--- src/rtl/fetch_pkg.sv ---
// Shared types for the instruction fetch stage: FSM states, default widths
// and the buffered instruction entry.
package fetch_pkg;

  localparam int FETCH_AW = 8;
  localparam int FETCH_IW = 16;

  typedef enum logic [1:0] {
    ST_IDLE     = 2'd0,
    ST_FETCH    = 2'd1,
    ST_STALL    = 2'd2,
    ST_REDIRECT = 2'd3
  } fetch_state_t;

  typedef struct packed {
    logic [FETCH_IW-1:0] instr;
    logic [FETCH_AW-1:0] pc;
  } fetch_entry_t;

endpackage

--- src/rtl/fetch_skid_fifo.sv ---
// Two-entry skid buffer between instruction memory and decode.
// Flush takes precedence over push and pop in the same cycle.
module fetch_skid_fifo
  import fetch_pkg::*;
#(
  parameter type entry_t = fetch_entry_t
) (
  input  logic       clk,
  input  logic       reset_n,
  input  logic       flush,
  input  logic       push,
  input  entry_t     push_data,
  input  logic       pop,
  output entry_t     head,
  output logic       full,
  output logic       empty,
  output logic [1:0] count
);

  entry_t     mem_q [2];
  entry_t     mem_d [2];
  logic       wr_ptr_q, wr_ptr_d;
  logic       rd_ptr_q, rd_ptr_d;
  logic [1:0] count_q, count_d;
  logic       do_push, do_pop;

  assign empty   = (count_q == 2'd0);
  assign full    = (count_q == 2'd2);
  assign count   = count_q;
  assign head    = mem_q[rd_ptr_q];
  assign do_pop  = pop && !empty;
  assign do_push = push && (!full || do_pop);

  always_comb begin
    mem_d    = mem_q;
    wr_ptr_d = wr_ptr_q;
    rd_ptr_d = rd_ptr_q;
    count_d  = count_q;
    if (flush) begin
      wr_ptr_d = 1'b0;
      rd_ptr_d = 1'b0;
      count_d  = 2'd0;
    end else begin
      if (do_push) begin
        mem_d[wr_ptr_q] = push_data;
        wr_ptr_d        = ~wr_ptr_q;
      end
      if (do_pop) rd_ptr_d = ~rd_ptr_q;
      case ({do_push, do_pop})
        2'b10:   count_d = count_q + 2'd1;
        2'b01:   count_d = count_q - 2'd1;
        default: count_d = count_q;
      endcase
    end
  end

  always_ff @(posedge clk or negedge reset_n) begin
    if (!reset_n) begin
      mem_q[0] <= '0;
      mem_q[1] <= '0;
      wr_ptr_q <= 1'b0;
      rd_ptr_q <= 1'b0;
      count_q  <= 2'd0;
    end else begin
      mem_q    <= mem_d;
      wr_ptr_q <= wr_ptr_d;
      rd_ptr_q <= rd_ptr_d;
      count_q  <= count_d;
    end
  end

endmodule

--- src/rtl/instruction_fetch.sv ---
// Instruction fetch stage: drives PC hold/load and instruction memory reads,
// tags each read with its address and buffers returns for decode.
module instruction_fetch
  import fetch_pkg::*;
#(
  parameter int AW = FETCH_AW,
  parameter int IW = FETCH_IW
) (
  input  logic         clk,
  input  logic         reset_n,
  input  logic         run,
  input  logic [AW-1:0] pc,
  output logic         pc_load,
  output logic [AW-1:0] pc_load_addr,
  output logic         imem_en,
  output logic [AW-1:0] imem_addr,
  input  logic [IW-1:0] imem_rdata,
  input  logic         redirect_valid,
  input  logic [AW-1:0] redirect_addr,
  output logic         out_valid,
  input  logic         out_ready,
  output logic [IW-1:0] out_instr,
  output logic [AW-1:0] out_pc,
  output fetch_state_t dbg_state
);

  typedef struct packed {
    logic [IW-1:0] instr;
    logic [AW-1:0] pc;
  } entry_t;

  fetch_state_t  state_q, state_d;
  logic          inflight_q, inflight_d;
  logic [AW-1:0] inflight_pc_q, inflight_pc_d;
  logic          pop, push, flush, full, empty, can_issue;
  logic [1:0]    count;
  logic [2:0]    occ_sum;
  entry_t        push_entry, head_entry;

  // Decode handshake: an entry transfers on any cycle where out_valid and
  // out_ready are both high; the head stays stable until that happens.
  assign out_valid  = !empty;
  assign pop        = out_valid && out_ready;
  assign out_instr  = head_entry.instr;
  assign out_pc     = head_entry.pc;
  assign dbg_state  = state_q;

  // An issue now lands in the buffer next cycle, so reserve its slot today.
  assign occ_sum    = {1'b0, count} + {2'b00, inflight_q};
  assign can_issue  = occ_sum < (3'd2 + {2'b00, pop});
  assign flush      = (state_q != ST_IDLE) && redirect_valid;
  assign push       = inflight_q && !flush;
  assign push_entry = {imem_rdata, inflight_pc_q};

  always_comb begin
    state_d       = state_q;
    imem_en       = 1'b0;
    imem_addr     = pc;
    pc_load       = 1'b1;
    pc_load_addr  = pc;
    inflight_d    = 1'b0;
    inflight_pc_d = inflight_pc_q;
    case (state_q)
      ST_IDLE: begin
        if (run) state_d = ST_FETCH;
      end
      default: begin
        if (redirect_valid) begin
          pc_load_addr = redirect_addr;
          state_d      = ST_REDIRECT;
        end else if (!run) begin
          state_d = ST_IDLE;
        end else if (state_q == ST_REDIRECT) begin
          state_d = ST_FETCH;
        end else if (can_issue) begin
          imem_en       = 1'b1;
          pc_load       = 1'b0;
          inflight_d    = 1'b1;
          inflight_pc_d = pc;
          state_d       = ST_FETCH;
        end else begin
          state_d = ST_STALL;
        end
      end
    endcase
  end

  always_ff @(posedge clk or negedge reset_n) begin
    if (!reset_n) begin
      state_q       <= ST_IDLE;
      inflight_q    <= 1'b0;
      inflight_pc_q <= '0;
    end else begin
      state_q       <= state_d;
      inflight_q    <= inflight_d;
      inflight_pc_q <= inflight_pc_d;
    end
  end

  fetch_skid_fifo #(
    .entry_t(entry_t)
  ) u_skid (
    .clk      (clk),
    .reset_n  (reset_n),
    .flush    (flush),
    .push     (push),
    .push_data(push_entry),
    .pop      (pop),
    .head     (head_entry),
    .full     (full),
    .empty    (empty),
    .count    (count)
  );

endmodule

--- config.mk ---
export PLATFORM = ihp-sg13g2
export DESIGN_NAME = instruction_fetch
export DESIGN_NICKNAME = d
export VERILOG_FILES = /design/src/rtl/fetch_pkg.sv /design/src/rtl/fetch_skid_fifo.sv /design/src/rtl/instruction_fetch.sv
export SDC_FILE = /design/constraint.sdc
export NUM_CORES = 1
export LEC_CHECK = 0
export ABC_AREA = 1
export BUFFER_PORTS_ARGS = -buffer_cell sg13g2_buf_2
export CORE_MARGIN = 22
export CORE_UTILIZATION = 58
export CTS_CLUSTER_SIZE = 8
export DETAILED_ROUTE_END_ITERATION = 10
export GPL_ROUTABILITY_DRIVEN = 1
export PLACE_DENSITY = 0.88
export SYNTH_ARGS = -nofsm -noshare
export SYNTH_HDL_FRONTEND = slang
export SYNTH_SLANG_ARGS = --single-unit
--- constraint.sdc ---
create_clock -name clk -period 2.22 [get_ports clk]
set_clock_uncertainty 0.1 [all_clocks]
set_input_delay 0.111 -clock clk [delete_from_list [all_inputs] [get_ports clk]]
set_output_delay 0.111 -clock clk [all_outputs]
set_load 0.05 [all_outputs]
Word-level counts from Yosys, hierarchy flattened
Cells that the tools add are included.

Memory bits (read-only): 0. Bits in latches: 0. Flip-flop bits (word level): 63. Logic and storage cells: 79. Bits of input ports: 37. Memories kept: 0. RAM bits: 0. Output and inout bits: 45.

Div/mod/pow operators: 0. $lt $le $gt $ge: 4. Reductions and logical operators: 18. Bitwise operators: 8. Shifts and indexed selects: 0. Equality and inequality tests: 5. Multiplexer cells: 30. Add/sub/neg operators: 4. $mul: 0.

Operator list (number): 24-bit two-way mux (4); 48-bit bitwise mux (1); 24-bit demux with 1-bit select (1); 8-bit two-way mux (2); 1-bit two-way mux (14); 2-bit two-way mux (7); 2-bit == test, second input constant (3); 1-bit logical AND (6); 1-bit inverter (6); 2-bit nonzero test (3); 5-bit AND reduction (1); 2-bit >= comparator, second input constant (2); 2-bit zero test (2); 1-bit inverter with 2-bit output (2); 2-bit case mux with 2 select lines (1); 2-bit by 1-bit adder with 3-bit output (1); 2-bit by 1-bit adder with 3-bit output, first input constant (1); 1-bit zero test (3); 3-bit < comparator (1); 3-bit nonzero test (1); 2-bit by 1-bit adder with 2-bit output, second input constant (1); 2-bit by 1-bit == test with 1-bit output, second input constant (1); 2-bit by 1-bit < comparator with 1-bit output, second input constant (1); 2-bit inequality test, second input constant (1); other kinds (3) (3).

Longest topological paths before layout
Gate-level depths: netlist of the first run.

Word-level depth: 10. Depth in mapped cells: 8. Mapped depth without buffers: 8.

By module
Synthesis of the first run repeated with hierarchy kept, for this count alone.

Cells, all modules: 320. Area, all modules: 5510.3 µm².

Modules (own cells, without submodules): fetch_skid_fifo (cells each 240, seq. area each 2547.4 µm², instances 1, area each 4352.7 µm²); instruction_fetch (cells each 80, seq. area each 538.9 µm², instances 1, area each 1157.6 µm²).

Least setup slack after synthesis of the first run
OpenSTA, ideal clock, no wires.

Path type: reg-to-reg. Start point: register state_q[0] (netlist: dbg_state[0]). End point: register inflight_q. Period minus slack after synthesis: 1349 ps. Data arrival time: 1070 ps. Cell stages (with the launch flop): 8. Setup slack: 871 ps. Data required time: 1941 ps. Buffers on the path: 1. Library setup time: 179 ps. Cells stage by stage: dfrbpq_1 nor2_2 inv_2 nand2_1 nor3_1 nand2_2 buf_4 inv_1.

Word-level cells in the longest chain between the ends: 5. Elaborated cells on any way between the ends: 6. Classes of those cells: 1 x eq/ne; 4 x mux; 1 x reduce/logical.

Ends and longest elaborated chain: start: declaration (RTL line instruction_fetch.sv:32) `fetch_state_t state_q, state_d;`; start signal: assignment (RTL line instruction_fetch.sv:94) `state_q <= state_d;`; 2-bit == test (RTL line instruction_fetch.sv:73) `end else if (state_q == ST_REDIRECT) begin`; 1-bit two-way mux (3 in a row); 1-bit two-way mux *; named net imem_en (RTL line instruction_fetch.sv:15) `output logic imem_en,`; end signal: assignment (RTL line instruction_fetch.sv:95) `inflight_q <= inflight_d;`; end: declaration (RTL line instruction_fetch.sv:33) `logic inflight_q, inflight_d;`.

Mark *: on every way through the listed nets, which the timed path passes. The rest lies on a longest branch. A chain may end at the register's enable or synchronous reset.

Final worst setup path of the first run
Start point: register state_q[0] (netlist: dbg_state[0]). End point: output pc_load_addr[1].

Word-level cells in the longest chain between the ends: 2.

Ends and longest elaborated chain: 2-bit zero test (RTL line instruction_fetch.sv:63) `case (state_q)`; 8-bit two-way mux (RTL line instruction_fetch.sv:63); end: declaration (RTL line instruction_fetch.sv:14) `output logic [AW-1:0] pc_load_addr,`.

Every way passes these cells.

==> reports/results.tsv, run 1 <==
stage	metric	value	unit
outcome	status	complete, but fails checks	
outcome	failing checks	max-fanout violations	
worst_setup_path	CP Class	reg2out	
logic_synthesis	leading area contributor after synthesis	dfrbpq_1	
floorplanning	total core area	9120	um2
power_and_ir_drop	peak supply drop	5180	uV
logic_synthesis	Syn Inst Count	316	
cts	clock slew seen by the registers of the worst setup and hold paths	30	ps
power_and_ir_drop	Int Power	3.28	mW
placement	Post-DP Area	6130	um2
worst_setup_path	worst-path cell chain	nor2_2 > inv_2 > nand2_2 > buf_1 > buf_1 > mux2_1 > buf_2	
job	max-cap violations	0	
sta	Setup TNS Final	0	ps
sta	RSZ-0062 raised after global routing	false	
worst_setup_path	launch point of the worst path	dbg_state[0]	
worst_setup_path	slowest cell on the critical path	buf_1	
cells_and_area	Post-Layout Inst Area	7020	um2
worst_setup_path	r2r worst-path depth	6	
sta	max-slew violation count	0	
power_and_ir_drop	clock share of power	17.9	%
worst_setup_path	Worst Path Max Fanout	8	
worst_setup_path	Most Frequent Cell on Critical Path	buf_1	
logic_synthesis	post-synthesis sequential area ratio	56.5	%
placement	Port Buffers	81	
sta	Period minus WS final	1640	ps
placement	post-DP HPWL	7740	um
route	Residual DRC	0	
worst_setup_path	arrival time of the worst setup path	1430	ps
logic_synthesis	Yosys warning count	1	
floorplanning	Site Rows	25	
global_routing	initial antenna violation count	0	
cts	Root Buffer	buf_4	
logic_synthesis	Synth top area share	56.5	%
cts	Max Root-Sink Buffers	2	
power_and_ir_drop	P_leak	193	nW
cells_and_area	area growth from synthesis to layout	28.5	%
global_routing	largest net degree at the start of global routing	17	
floorplanning	Die Area	19900	um2
cts	CTS tree	done	
power_and_ir_drop	Combinational Power Share	31.7	%
cts	worst skew pair latency	320	ps
route	Via Count	2442	
global_routing	vias in the first global route	2535	
worst_setup_path	r2r startpoint	u_skid.count[0]	
cts	TritonCTS sink count	63	
power_and_ir_drop	Net Sw Frac	29.8	%
cts	H-tree levels	4	
cts	CTS buffer count	17	
global_routing	global route total overflow	0	
logic_synthesis	Yosys reg bits	63	
worst_setup_path	CP endpoint	pc_load_addr[1]	
sta	period utilization	73.7	%
worst_setup_path	required time of the critical path	2010	ps
sta	final setup fails	0	
floorplanning	I/O pins	82	
sta	Fmax	611	MHz
cts	setup bufs post-CTS	0	
worst_setup_path	r2r endpoint	u_skid.mem_q[18]	
floorplanning	Well Taps	0	
route	final WL	10600	um
cells_and_area	n_diodes	0	
power_and_ir_drop	PwrDens	666	nW/um2
sta	Rel. slew slack	88.1	%
cts	Post-CTS Hold Fix Bufs	30	
floorplanning	Die Wd	141	um
worst_setup_path	Critical Path Source Type	flop	
worst_setup_path	Critical Path End Type	output port	
route	Pre-antenna DRT Iters	4	
placement	RePlAce Congestion	0.568	
logic_synthesis	top post-synthesis cells by area	dfrbpq_1 (57%), mux2_1 (11%), nand2_1 (9.6%)	
hold_path	Hold/Removal Path Class	reg2reg	
logic_synthesis	synthesized area	5460	um2
floorplanning	Die Y-Extent	141	um
global_routing	gr usage total	7.56	%
floorplanning	Initial Utilization	59.9	%
logic_synthesis	Mapped Nets	353	
cells_and_area	share of layout cells above drive strength 1	23.3	%
cells_and_area	Fillers	361	
logic_synthesis	Post-Syn Area per Cell	17.3	um2
global_routing	first-pass GRT wire length	16400	um
power_and_ir_drop	sequential power share	50.3	%
sta	Hold Violations, Final	0	
logic_synthesis	number of library cell types mapped by synthesis	20	
worst_setup_path	slowest stage delay, CP	240	ps
route	DR iter-0 viols	152	
sta	Slew @ Worst Pin	299	ps
route	DR vias/cell	5.43	
sta	max-fanout violation count	1	
power_and_ir_drop	switching power	1.39	mW
cells_and_area	fin nets	488	
route	WL/cell	23.6	um
route	post-route ant nets	0	
cts	post-CTS sizing	0	
worst_setup_path	r2r setup slk	780	ps
## Yosys cell counts
master    number
nor2_1         4
nand3_1        7
nor3_1         4
inv_2          1
nor2b_1        2
inv_1         41
buf_8          5
nand3b_1       1
nor2_2         2
nand4_1        1
mux2_1        32
buf_4          1
dfrbpq_1      63
buf_1         11
nand2_2        2
xor2_1         1
nand2_1       72
buf_2          8
nand2b_1       1
o21ai_1       57
## power groups by stage
stage | Combinational, mW | Sequential [mW] | Clock, mW
floorplan | 1.07 | 2.31 | 0
global placement | 1.40 | 2.34 | 0
detailed placement | 1.43 | 2.36 | 0
CTS | 1.49 | 2.35 | 0.855
global route | 1.59 | 2.39 | 0.897
finish | 1.48 | 2.35 | 0.838
## through the flow
step / utilization [%] / worst slack [ps] / hold slack [ps] / power, mW / instances
3_3_place_gp: 67.2 / 851 / 177 / 3.74 / 402
5_1_grt: 77.0 / 445 / 196 / 4.88 / 450
6_report: 77.0 / 584 / 189 / 4.67 / 450
4_1_cts: 77.0 / 584 / 190 / 4.70 / 450
2_1_floorplan: - / 871 / 108 / 3.38 / 316
3_5_place_dp: 67.2 / 802 / 181 / 3.79 / 402
## state kept, by name, summed over array words and instances (netlist names)
signal,cells
u_skid.rd_ptr_q,1
u_skid.mem_q,48
inflight_pc_q,8
inflight_q,1
u_skid.wr_ptr_q,1
u_skid.count,2
dbg_state,2
## placed cells by master, fill, tap and decap left out
| cell | count |
|---|---|
| nor2_1 | 4 |
| nand3_1 | 7 |
| buf_1 | 28 |
| dlygate4sd3_1 | 30 |
| xor2_1 | 1 |
| buf_4 | 1 |
| nor2b_1 | 2 |
| buf_8 | 16 |
| inv_1 | 42 |
| buf_2 | 83 |
| nand2_1 | 72 |
| nor2_2 | 2 |
| mux2_1 | 32 |
| nand2_2 | 2 |
| inv_2 | 1 |
| nand2b_1 | 1 |
| nand4_1 | 1 |
| nor3_1 | 4 |
| o21ai_1 | 57 |
| nand3b_1 | 1 |
| dfrbpq_1 | 63 |
## critical path, delay by kind of cell (launching register included)
family,cells,cell delay [ps]
muxes,1,220
DFF,1,200
buffers and inverters,4,560
and+or+nand+nor,2,120
## worst min-delay path by stage
stage	startpoint	endpoint	slack [ps]	depth (start not counted)
after floorplan	reset_n	dbg_state[0]	110	0
after global placement	inflight_pc_q[6]	inflight_pc_q[6]	180	2
after detailed placement	u_skid.mem_q[41]	u_skid.mem_q[41]	180	2
after CTS	u_skid.mem_q[41]	u_skid.mem_q[41]	190	2
after global routing	u_skid.mem_q[41]	u_skid.mem_q[41]	200	2
final	inflight_pc_q[5]	inflight_pc_q[5]	190	2
## per-layer routing
layer / vias up / GRT usage [%] / routed length (um)
Metal1: 1329 / - / -
Metal4: 0 / 0 / 125
Metal3: 22 / 12.6 / 4810
Metal2: 1091 / 18.3 / 5700
Metal5: - / 0 / 0
## cell families after synthesis
| logic type | count (synthesis) | synth area share [%] |
|---|---|---|
| compound gates | 57 | 9.47 |
| xor+xnor | 1 | 0.266 |
| buf+inv | 67 | 9.44 |
| flops | 63 | 56.5 |
| mux | 32 | 10.6 |
| simple gates | 96 | 13.7 |
## final cells by class
cell class | instances | area, um2 | share of cell area [%]
clock buffers | 17 | 392 | 5.58
clock inverters | 1 | 5.44 | 0.0776
inverters | 42 | 230 | 3.28
multi-input cells | 186 | 1860 | 26.5
flip-flops and latches | 63 | 3090 | 44.0
repair buffers | 141 | 1450 | 20.6
Power figures use the tool's default switching activity.
==> inputs of run 2 (changes only) <==
ABC_AREA = 0   (was 1)
CORE_UTILIZATION = 48   (was 58)
PLACE_DENSITY = 0.77   (was 0.88)
clock period = 1.3 ns   (was 2.22 ns; I/O delays follow)
==> reports/results.tsv, run 2 <==
stage	metric	value	unit	change
floorplanning	Die Wd	150	um	+6.2%
cells_and_area	Post-Layout Inst Area	7480	um2	+6.5%
route	DR vias/cell	5.49		+1.1%
logic_synthesis	Most used DFF post-synth	dfrbpq_1		
global_routing	first-pass GRT wire length	15900	um	-2.9%
sta	final setup fails	3		+3
outcome	status	complete, but fails checks		
sta	Hold Violations, Final	0		unchanged
sta	Final WS setup	-85.6	ps	-669 ps
placement	RePlAce Congestion	0.538		-5.3%
floorplanning	Die Y-Extent	150	um	+6.2%
cts	TritonCTS sink count	63		unchanged
cells_and_area	area growth from synthesis to layout	39.1	%	
cts	Root Buffer	buf_4		
hold_path	Hold Path Sink	dbg_state[0]		
cts	Max Root-Sink Buffers	2		unchanged
logic_synthesis	Post-Syn Area per Cell	25.8	um2	+50%
hold_path	hold path depth	6		+4
route	Residual DRC	0		unchanged
power_and_ir_drop	Net Sw Frac	24.9	%	-4.9 points
power_and_ir_drop	Int Power	5.31	mW	+62%
placement	Post-DP Area	6030	um2	-1.6%
cts	clock slew seen by the registers of the worst setup and hold paths	30	ps	about the same
global_routing	gr usage total	6.77	%	-0.80 points
hold_path	Hold/Removal Path Class	in2reg		
logic_synthesis	Yosys warning count	1		unchanged
worst_setup_path	r2r worst-path depth	8		+2
floorplanning	I/O pins	82		unchanged
worst_setup_path	launch point of the worst path	inflight_q		
power_and_ir_drop	PwrDens	946	nW/um2	+42%
cells_and_area	n_diodes	0		unchanged
floorplanning	total core area	10800	um2	+18%
hold_path	hold_sp	out_ready		
placement	post-DP HPWL	7670	um	-0.88%
cells_and_area	share of layout cells above drive strength 1	36.1	%	+13 points
global_routing	initial antenna violation count	0		unchanged
cells_and_area	Final Util	69.4	%	-7.6 points
logic_synthesis	count leader, synth	mux2_1		
cells_and_area	Biggest register	u_skid.mem_q		
power_and_ir_drop	P_leak	281	nW	+45%
power_and_ir_drop	Tot Pwr	7.07	mW	+51%
outcome	failing checks	max-fanout violations, negative setup slack		
logic_synthesis	Mapped Nets	245		-31%
floorplanning	Initial Utilization	49.9	%	-10 points
sta	Rel. slew slack	90.8	%	+2.7 points
job	max-cap violations	0		unchanged
cts	CTS tree	done		
logic_synthesis	post-synthesis sequential area ratio	57.4	%	+0.88 points
global_routing	global route total overflow	0		unchanged
worst_setup_path	Critical Path Source Type	flop		
logic_synthesis	leading area contributor after synthesis	dfrbpq_1		
cells_and_area	fin nets	417		-15%
power_and_ir_drop	sequential power share	52.8	%	+2.5 points
route	WL/cell	28.4	um	+20%
cells_and_area	top flop regs	u_skid.mem_q (48), inflight_pc_q (8)		
logic_synthesis	Yosys reg bits	63		unchanged
power_and_ir_drop	clock share of power	20.5	%	+2.6 points
cts	worst skew pair latency	330	ps	about the same
sta	Fmax	722	MHz	
worst_setup_path	CP Class	reg2out		
sta	max-slew violation count	0		unchanged
worst_setup_path	Critical Path End Type	output port		
logic_synthesis	Syn Inst Count	208		-34%
logic_synthesis	Synth top cells by count	mux2_1 (84), dfrbpq_1 (63), buf_1 (12)		
cells_and_area	max FFs per register	48		unchanged
route	post-route ant nets	0		unchanged
worst_setup_path	r2r setup slk	10	ps	-770 ps
floorplanning	Site Rows	27		+8.0%
logic_synthesis	number of library cell types mapped by synthesis	24		+20%
sta	max-fanout violation count	1		unchanged
floorplanning	Well Taps	0		unchanged
worst_setup_path	arrival time of the worst setup path	1220	ps	-210 ps
logic_synthesis	Synth top area share	57.4	%	+0.88 points
logic_synthesis	synthesized area	5380	um2	-1.5%
worst_setup_path	Worst Path Max Fanout	3		-5
placement	pre-CTS WS	40.1	ps	-762 ps
power_and_ir_drop	Combinational Power Share	26.7	%	-5.0 points
sta	period utilization	107	%	
global_routing	largest net degree at the start of global routing	17		unchanged
sta	Slew @ Worst Pin	231	ps	-68.1 ps
cts	H-tree levels	4		unchanged
power_and_ir_drop	switching power	1.76	mW	+26%
sta	hold slack	79.8	ps	-109 ps
sta	Period minus WS final	1390	ps	
placement	Port Buffers	81		unchanged
power_and_ir_drop	peak supply drop	9110	uV	+76%
worst_setup_path	r2r startpoint	inflight_q		
sta	RSZ-0062 raised after global routing	true		
global_routing	vias in the first global route	2304		-9.1%
cells_and_area	most common cell after layout, fill and taps aside	buf_2		
route	Pre-antenna DRT Iters	4		unchanged
floorplanning	Die Area	22400	um2	+13%
cts	CTS buffer count	17		unchanged
worst_setup_path	r2r endpoint	inflight_pc_q[6]		
cells_and_area	Multi-input gate area	1950	um2	+5.2%
cells_and_area	Fillers	466		+29%
route	DR iter-0 viols	116		-24%
route	Via Count	2080		-15%
cells_and_area	commonest cells after routing, fill and taps aside	buf_2 (85), mux2_1 (84), dfrbpq_1 (60)		
cells_and_area	Sequential cell area	3090	um2	+0.18%
logic_synthesis	top post-synthesis cells by area	dfrbpq_1 (57%), mux2_1 (28%), buf_16 (3.4%)		
worst_setup_path	required time of the critical path	1130	ps	-880 ps
route	final WL	10800	um	+1.1%
==> run 2: cell types whose count changed after synthesis, moves of 7 or more <==
cell,before,now
inv_1,41,3
buf_2,8,0
o21ai_1,57,4
nand3_1,7,0
mux2_1,32,84
nand2_1,72,5
==> run 2: worst max-delay path by stage <==
stage,end,slack (ps),cells after the start
6_report,imem_en,-90,7
5_1_grt,imem_en,-140,7
4_1_cts,imem_en,-20,6
3_5_place_dp,u_skid.mem_q[46],40,6
3_3_place_gp,u_skid.mem_q[41],100,6
2_1_floorplan,u_skid.mem_q[24],60,6
==> run 2: layout make-up <==
cell class,instances,share of cell area [%]
Clock inverter,1,0.0728
Sequential cell,63,41.3
Timing Repair Buffer,172,26.8
Multi-Input combinational cell,123,26.1
Clock buffer,17,5.24
Inverter,3,0.388
==> run 2: power groups by stage <==
stage	clock network [mW]	logic [mW]	registers (mW)
after floorplan	0	1.30	3.68
after global placement	0	1.71	3.75
after detailed placement	0	1.73	3.77
after CTS	1.47	1.85	3.74
after global routing	1.54	1.99	3.78
final	1.45	1.89	3.74
==> run 2: through the flow <==
step / setup TNS [ps] / instances
floorplan: 0 / 208
finish: -170 / 379
global placement: 0 / 301
global route: -1230 / 379
detailed placement: 0 / 301
CTS: -113 / 372
==> run 2: cells by family after synthesis <==
logic type	count (synthesis)	synth area share [%]
AO/OA/AOI/OAI	9	1.69
XOR/XNOR	3	0.810
buffers and inverters	22	6.45
flip-flops	63	57.4
multiplexers	88	29.8
AND/OR/NAND/NOR	23	3.81
==> run 2: worst max-delay path, cell delays in order (launching register included) <==
cell,delay [ps]
dfrbpq_2,190
nor2b_2,90
o21ai_1,130
nand4_1,160
buf_2,140
buf_8,90
inv_8,20
buf_16,70
==> run 2: timing repair <==
action                     4_1_cts  5_1_grt
hold endpoints to repair        58        0
setup buffers                   22       10
setup endpoints to repair       25       77
hold buffers                    31        0
resized for setup               25       31
pin swaps                        5        5
==> run 2: layer usage <==
layer | part of all wire (%) | global-route usage (%) | routed length [um] | up-vias
Metal4 | 0.79 | 0 | 85 | 0
Metal2 | 56 | 17.8 | 6010 | 939
Metal5 | 0 | 0 | 0 | -
Metal3 | 43 | 10.2 | 4660 | 14
Metal1 | - | - | - | 1127
==> inputs of run 3 (changes only) <==
CORE_UTILIZATION = 30   (was 48)
PLACE_DENSITY = unset   (was 0.77)
SLEW_MARGIN = 30   (was unset)
==> reports/results.tsv, run 3 (same netlist as run 2, synthesis figures left out) <==
stage	metric	value	unit	change
global_routing	global route total overflow	0		unchanged
power_and_ir_drop	Combinational Power Share	26.3	%	-0.4 points
route	Via Count	2028		-2.5%
cts	clock slew seen by the registers of the worst setup and hold paths	30	ps	about the same
power_and_ir_drop	Tot Pwr	7.04	mW	-0.41%
cells_and_area	most common cell after layout, fill and taps aside	mux2_1		
placement	post-DP HPWL	7870	um	+2.5%
cells_and_area	fin nets	414		-0.72%
placement	Post-DP Area	6070	um2	+0.69%
route	Pre-antenna DRT Iters	4		unchanged
worst_setup_path	arrival time of the worst setup path	1240	ps	+20 ps
floorplanning	Die Y-Extent	178	um	+19%
cts	Max Root-Sink Buffers	2		unchanged
global_routing	first-pass GRT wire length	16400	um	+2.7%
cts	CTS buffer count	17		unchanged
floorplanning	total core area	17700	um2	+64%
power_and_ir_drop	Int Power	5.31	mW	about the same
worst_setup_path	Worst Path Max Fanout	3		unchanged
sta	max-fanout violation count	1		unchanged
global_routing	largest net degree at the start of global routing	17		unchanged
worst_setup_path	Bufs and invs on worst path	5		+1
route	DR vias/cell	5.39		-1.7%
power_and_ir_drop	Net Sw Frac	24.6	%	-0.28 points
route	DR iter-0 viols	99		-15%
cells_and_area	Biggest register	u_skid.mem_q		
sta	max-slew violation count	0		unchanged
global_routing	initial antenna violation count	0		unchanged
cts	H-tree levels	4		unchanged
floorplanning	I/O pins	82		unchanged
power_and_ir_drop	PwrDens	943	nW/um2	-0.24%
cells_and_area	commonest cells after routing, fill and taps aside	mux2_1 (84), buf_2 (82), dfrbpq_1 (58)		
sta	final setup fails	12		+9
sta	period utilization	108	%	+1.7 points
sta	Fmax	711	MHz	-1.6%
outcome	status	complete, but fails checks		
sta	Slew @ Worst Pin	232	ps	+1.30 ps
cells_and_area	area growth from synthesis to layout	38.8	%	
sta	RSZ-0062 raised after global routing	true		
worst_setup_path	CP Class	reg2out		
cells_and_area	top flop regs	u_skid.mem_q (48), inflight_pc_q (8)		
sta	Rel. slew slack	90.7	%	about the same
cells_and_area	final non-filler cell total	376		-0.79%
cells_and_area	share of layout cells above drive strength 1	37.2	%	+1.1 points
floorplanning	Site Rows	35		+30%
placement	DP Cell Count	296		-1.7%
cells_and_area	max FFs per register	48		unchanged
worst_setup_path	delay-heaviest family, CP	buffers and inverters		
cells_and_area	n_diodes	0		unchanged
route	Residual DRC	0		unchanged
floorplanning	Die Wd	178	um	+19%
sta	Hold Violations, Final	0		unchanged
worst_setup_path	required time of the critical path	1130	ps	about the same
floorplanning	Initial Utilization	30.5	%	-19 points
worst_setup_path	Critical Path End Type	output port		
floorplanning	Well Taps	0		unchanged
worst_setup_path	Critical Path Source Type	flop		
job	max-cap violations	0		unchanged
power_and_ir_drop	peak supply drop	10900	uV	+20%
floorplanning	Die Area	31600	um2	+41%
worst_setup_path	worst-path cell chain	xnor2_1 > nor2_2 > buf_1 > nand4_1 > buf_2 > buf_8 > inv_8 > buf_16		
global_routing	gr usage total	4.87	%	-1.9 points
cts	worst skew pair latency	330	ps	about the same
route	final WL	10700	um	-0.15%
sta	Final WS setup	-107	ps	-21.8 ps
placement	RePlAce Congestion	0.542		+0.82%
worst_setup_path	slowest cell on the critical path	dfrbpq_2		
cells_and_area	Post-Layout Inst Area	7460	um2	-0.17%
cells_and_area	Final Util	42.3	%	-27 points
cts	CTS tree	done		
sta	Period minus WS final	1410	ps	+21.8 ps
route	post-route ant nets	0		unchanged
placement	Port Buffers	81		unchanged
route	WL/cell	28.6	um	+0.65%
power_and_ir_drop	switching power	1.73	mW	-1.5%
power_and_ir_drop	P_leak	708	nW	+150%
cts	TritonCTS sink count	63		unchanged
cts	Root Buffer	buf_4		
power_and_ir_drop	sequential power share	52.9	%	about the same
outcome	failing checks	max-fanout violations, negative setup slack		
worst_setup_path	slowest stage delay, CP	190	ps	about the same
power_and_ir_drop	clock share of power	20.7	%	+0.2 points
hold_path	Hold/Removal Path Class	in2reg		
global_routing	vias in the first global route	2323		+0.82%
-- run 3: what timing repair did --
item	in CTS	in global routing
hold buffers	28	0
endpoints found under the hold margin	46	0
gates cloned	0	0
gates resized for setup	31	20
setup buffers	30	8
endpoints found under the setup margin	40	32
pin swaps	6	7
-- run 3: worst reg2reg max path, stage delays in order, from the launching register on --
cell and delay, ps:
dfrbpq_2 190, xnor2_1 120, nor2_2 70, buf_1 90, buf_1 70, buf_1 60
buf_2 60, buf_2 60, buf_1 60, buf_1 60, buf_1 60, buf_1 60
buf_1 70, a21o_1 90
-- run 3: layout make-up --
cell class | count | area, um2
sequential | 63 | 3100
inverter | 3 | 29.0
clock buffer | 17 | 392
clock inverter | 1 | 5.44
fill | 1014 | 10200
multi-input combinational | 123 | 1960
timing repair buffer | 169 | 1980
-- run 3: power groups by stage --
stage | Combinational [mW] | Sequential, mW | Clock (mW)
floorplan | 1.30 | 3.68 | 0
global placement | 1.72 | 3.74 | 0
detailed placement | 1.73 | 3.76 | 0
CTS | 1.86 | 3.74 | 1.50
global route | 1.97 | 3.79 | 1.57
finish | 1.86 | 3.73 | 1.46
-- run 3: final timing paths --
| kind | cells past startpoint | slack, ps | startpoint | end |
|---|---|---|---|---|
| worst max-delay path | 8 | -110 | dbg_state[1] | imem_en |
| worst max register to register | 13 | -50 | dbg_state[1] | dbg_state[1] |
| worst min-delay path | 3 | 190 | imem_rdata[9] | u_skid.mem_q[41] |
| worst min register to register | 1 | 220 | u_skid.mem_q[34] | u_skid.mem_q[34] |
| max in group asynchronous | 4 | 510 | reset_n | u_skid.mem_q[12] |
| min in group asynchronous | 2 | 240 | reset_n | inflight_q |
-- run 3: routing by layer --
metal	vias up	routed length (um)	GRT usage, %
Metal1	1112	-	-
Metal2	906	5990	12.5
Metal3	10	4710	7.60
Metal4	0	42	0
Metal5	-	0	0
-- run 3: through the flow --
stage                     hold WS, ps  setup TNS (ps)  setup WS [ps]
after floorplan                  62.0               0           64.3
after global routing              172           -2260           -197
final                             194            -849           -107
after global placement            165               0           13.3
after CTS                         174            -166          -33.0
after detailed placement          168               0           3.03
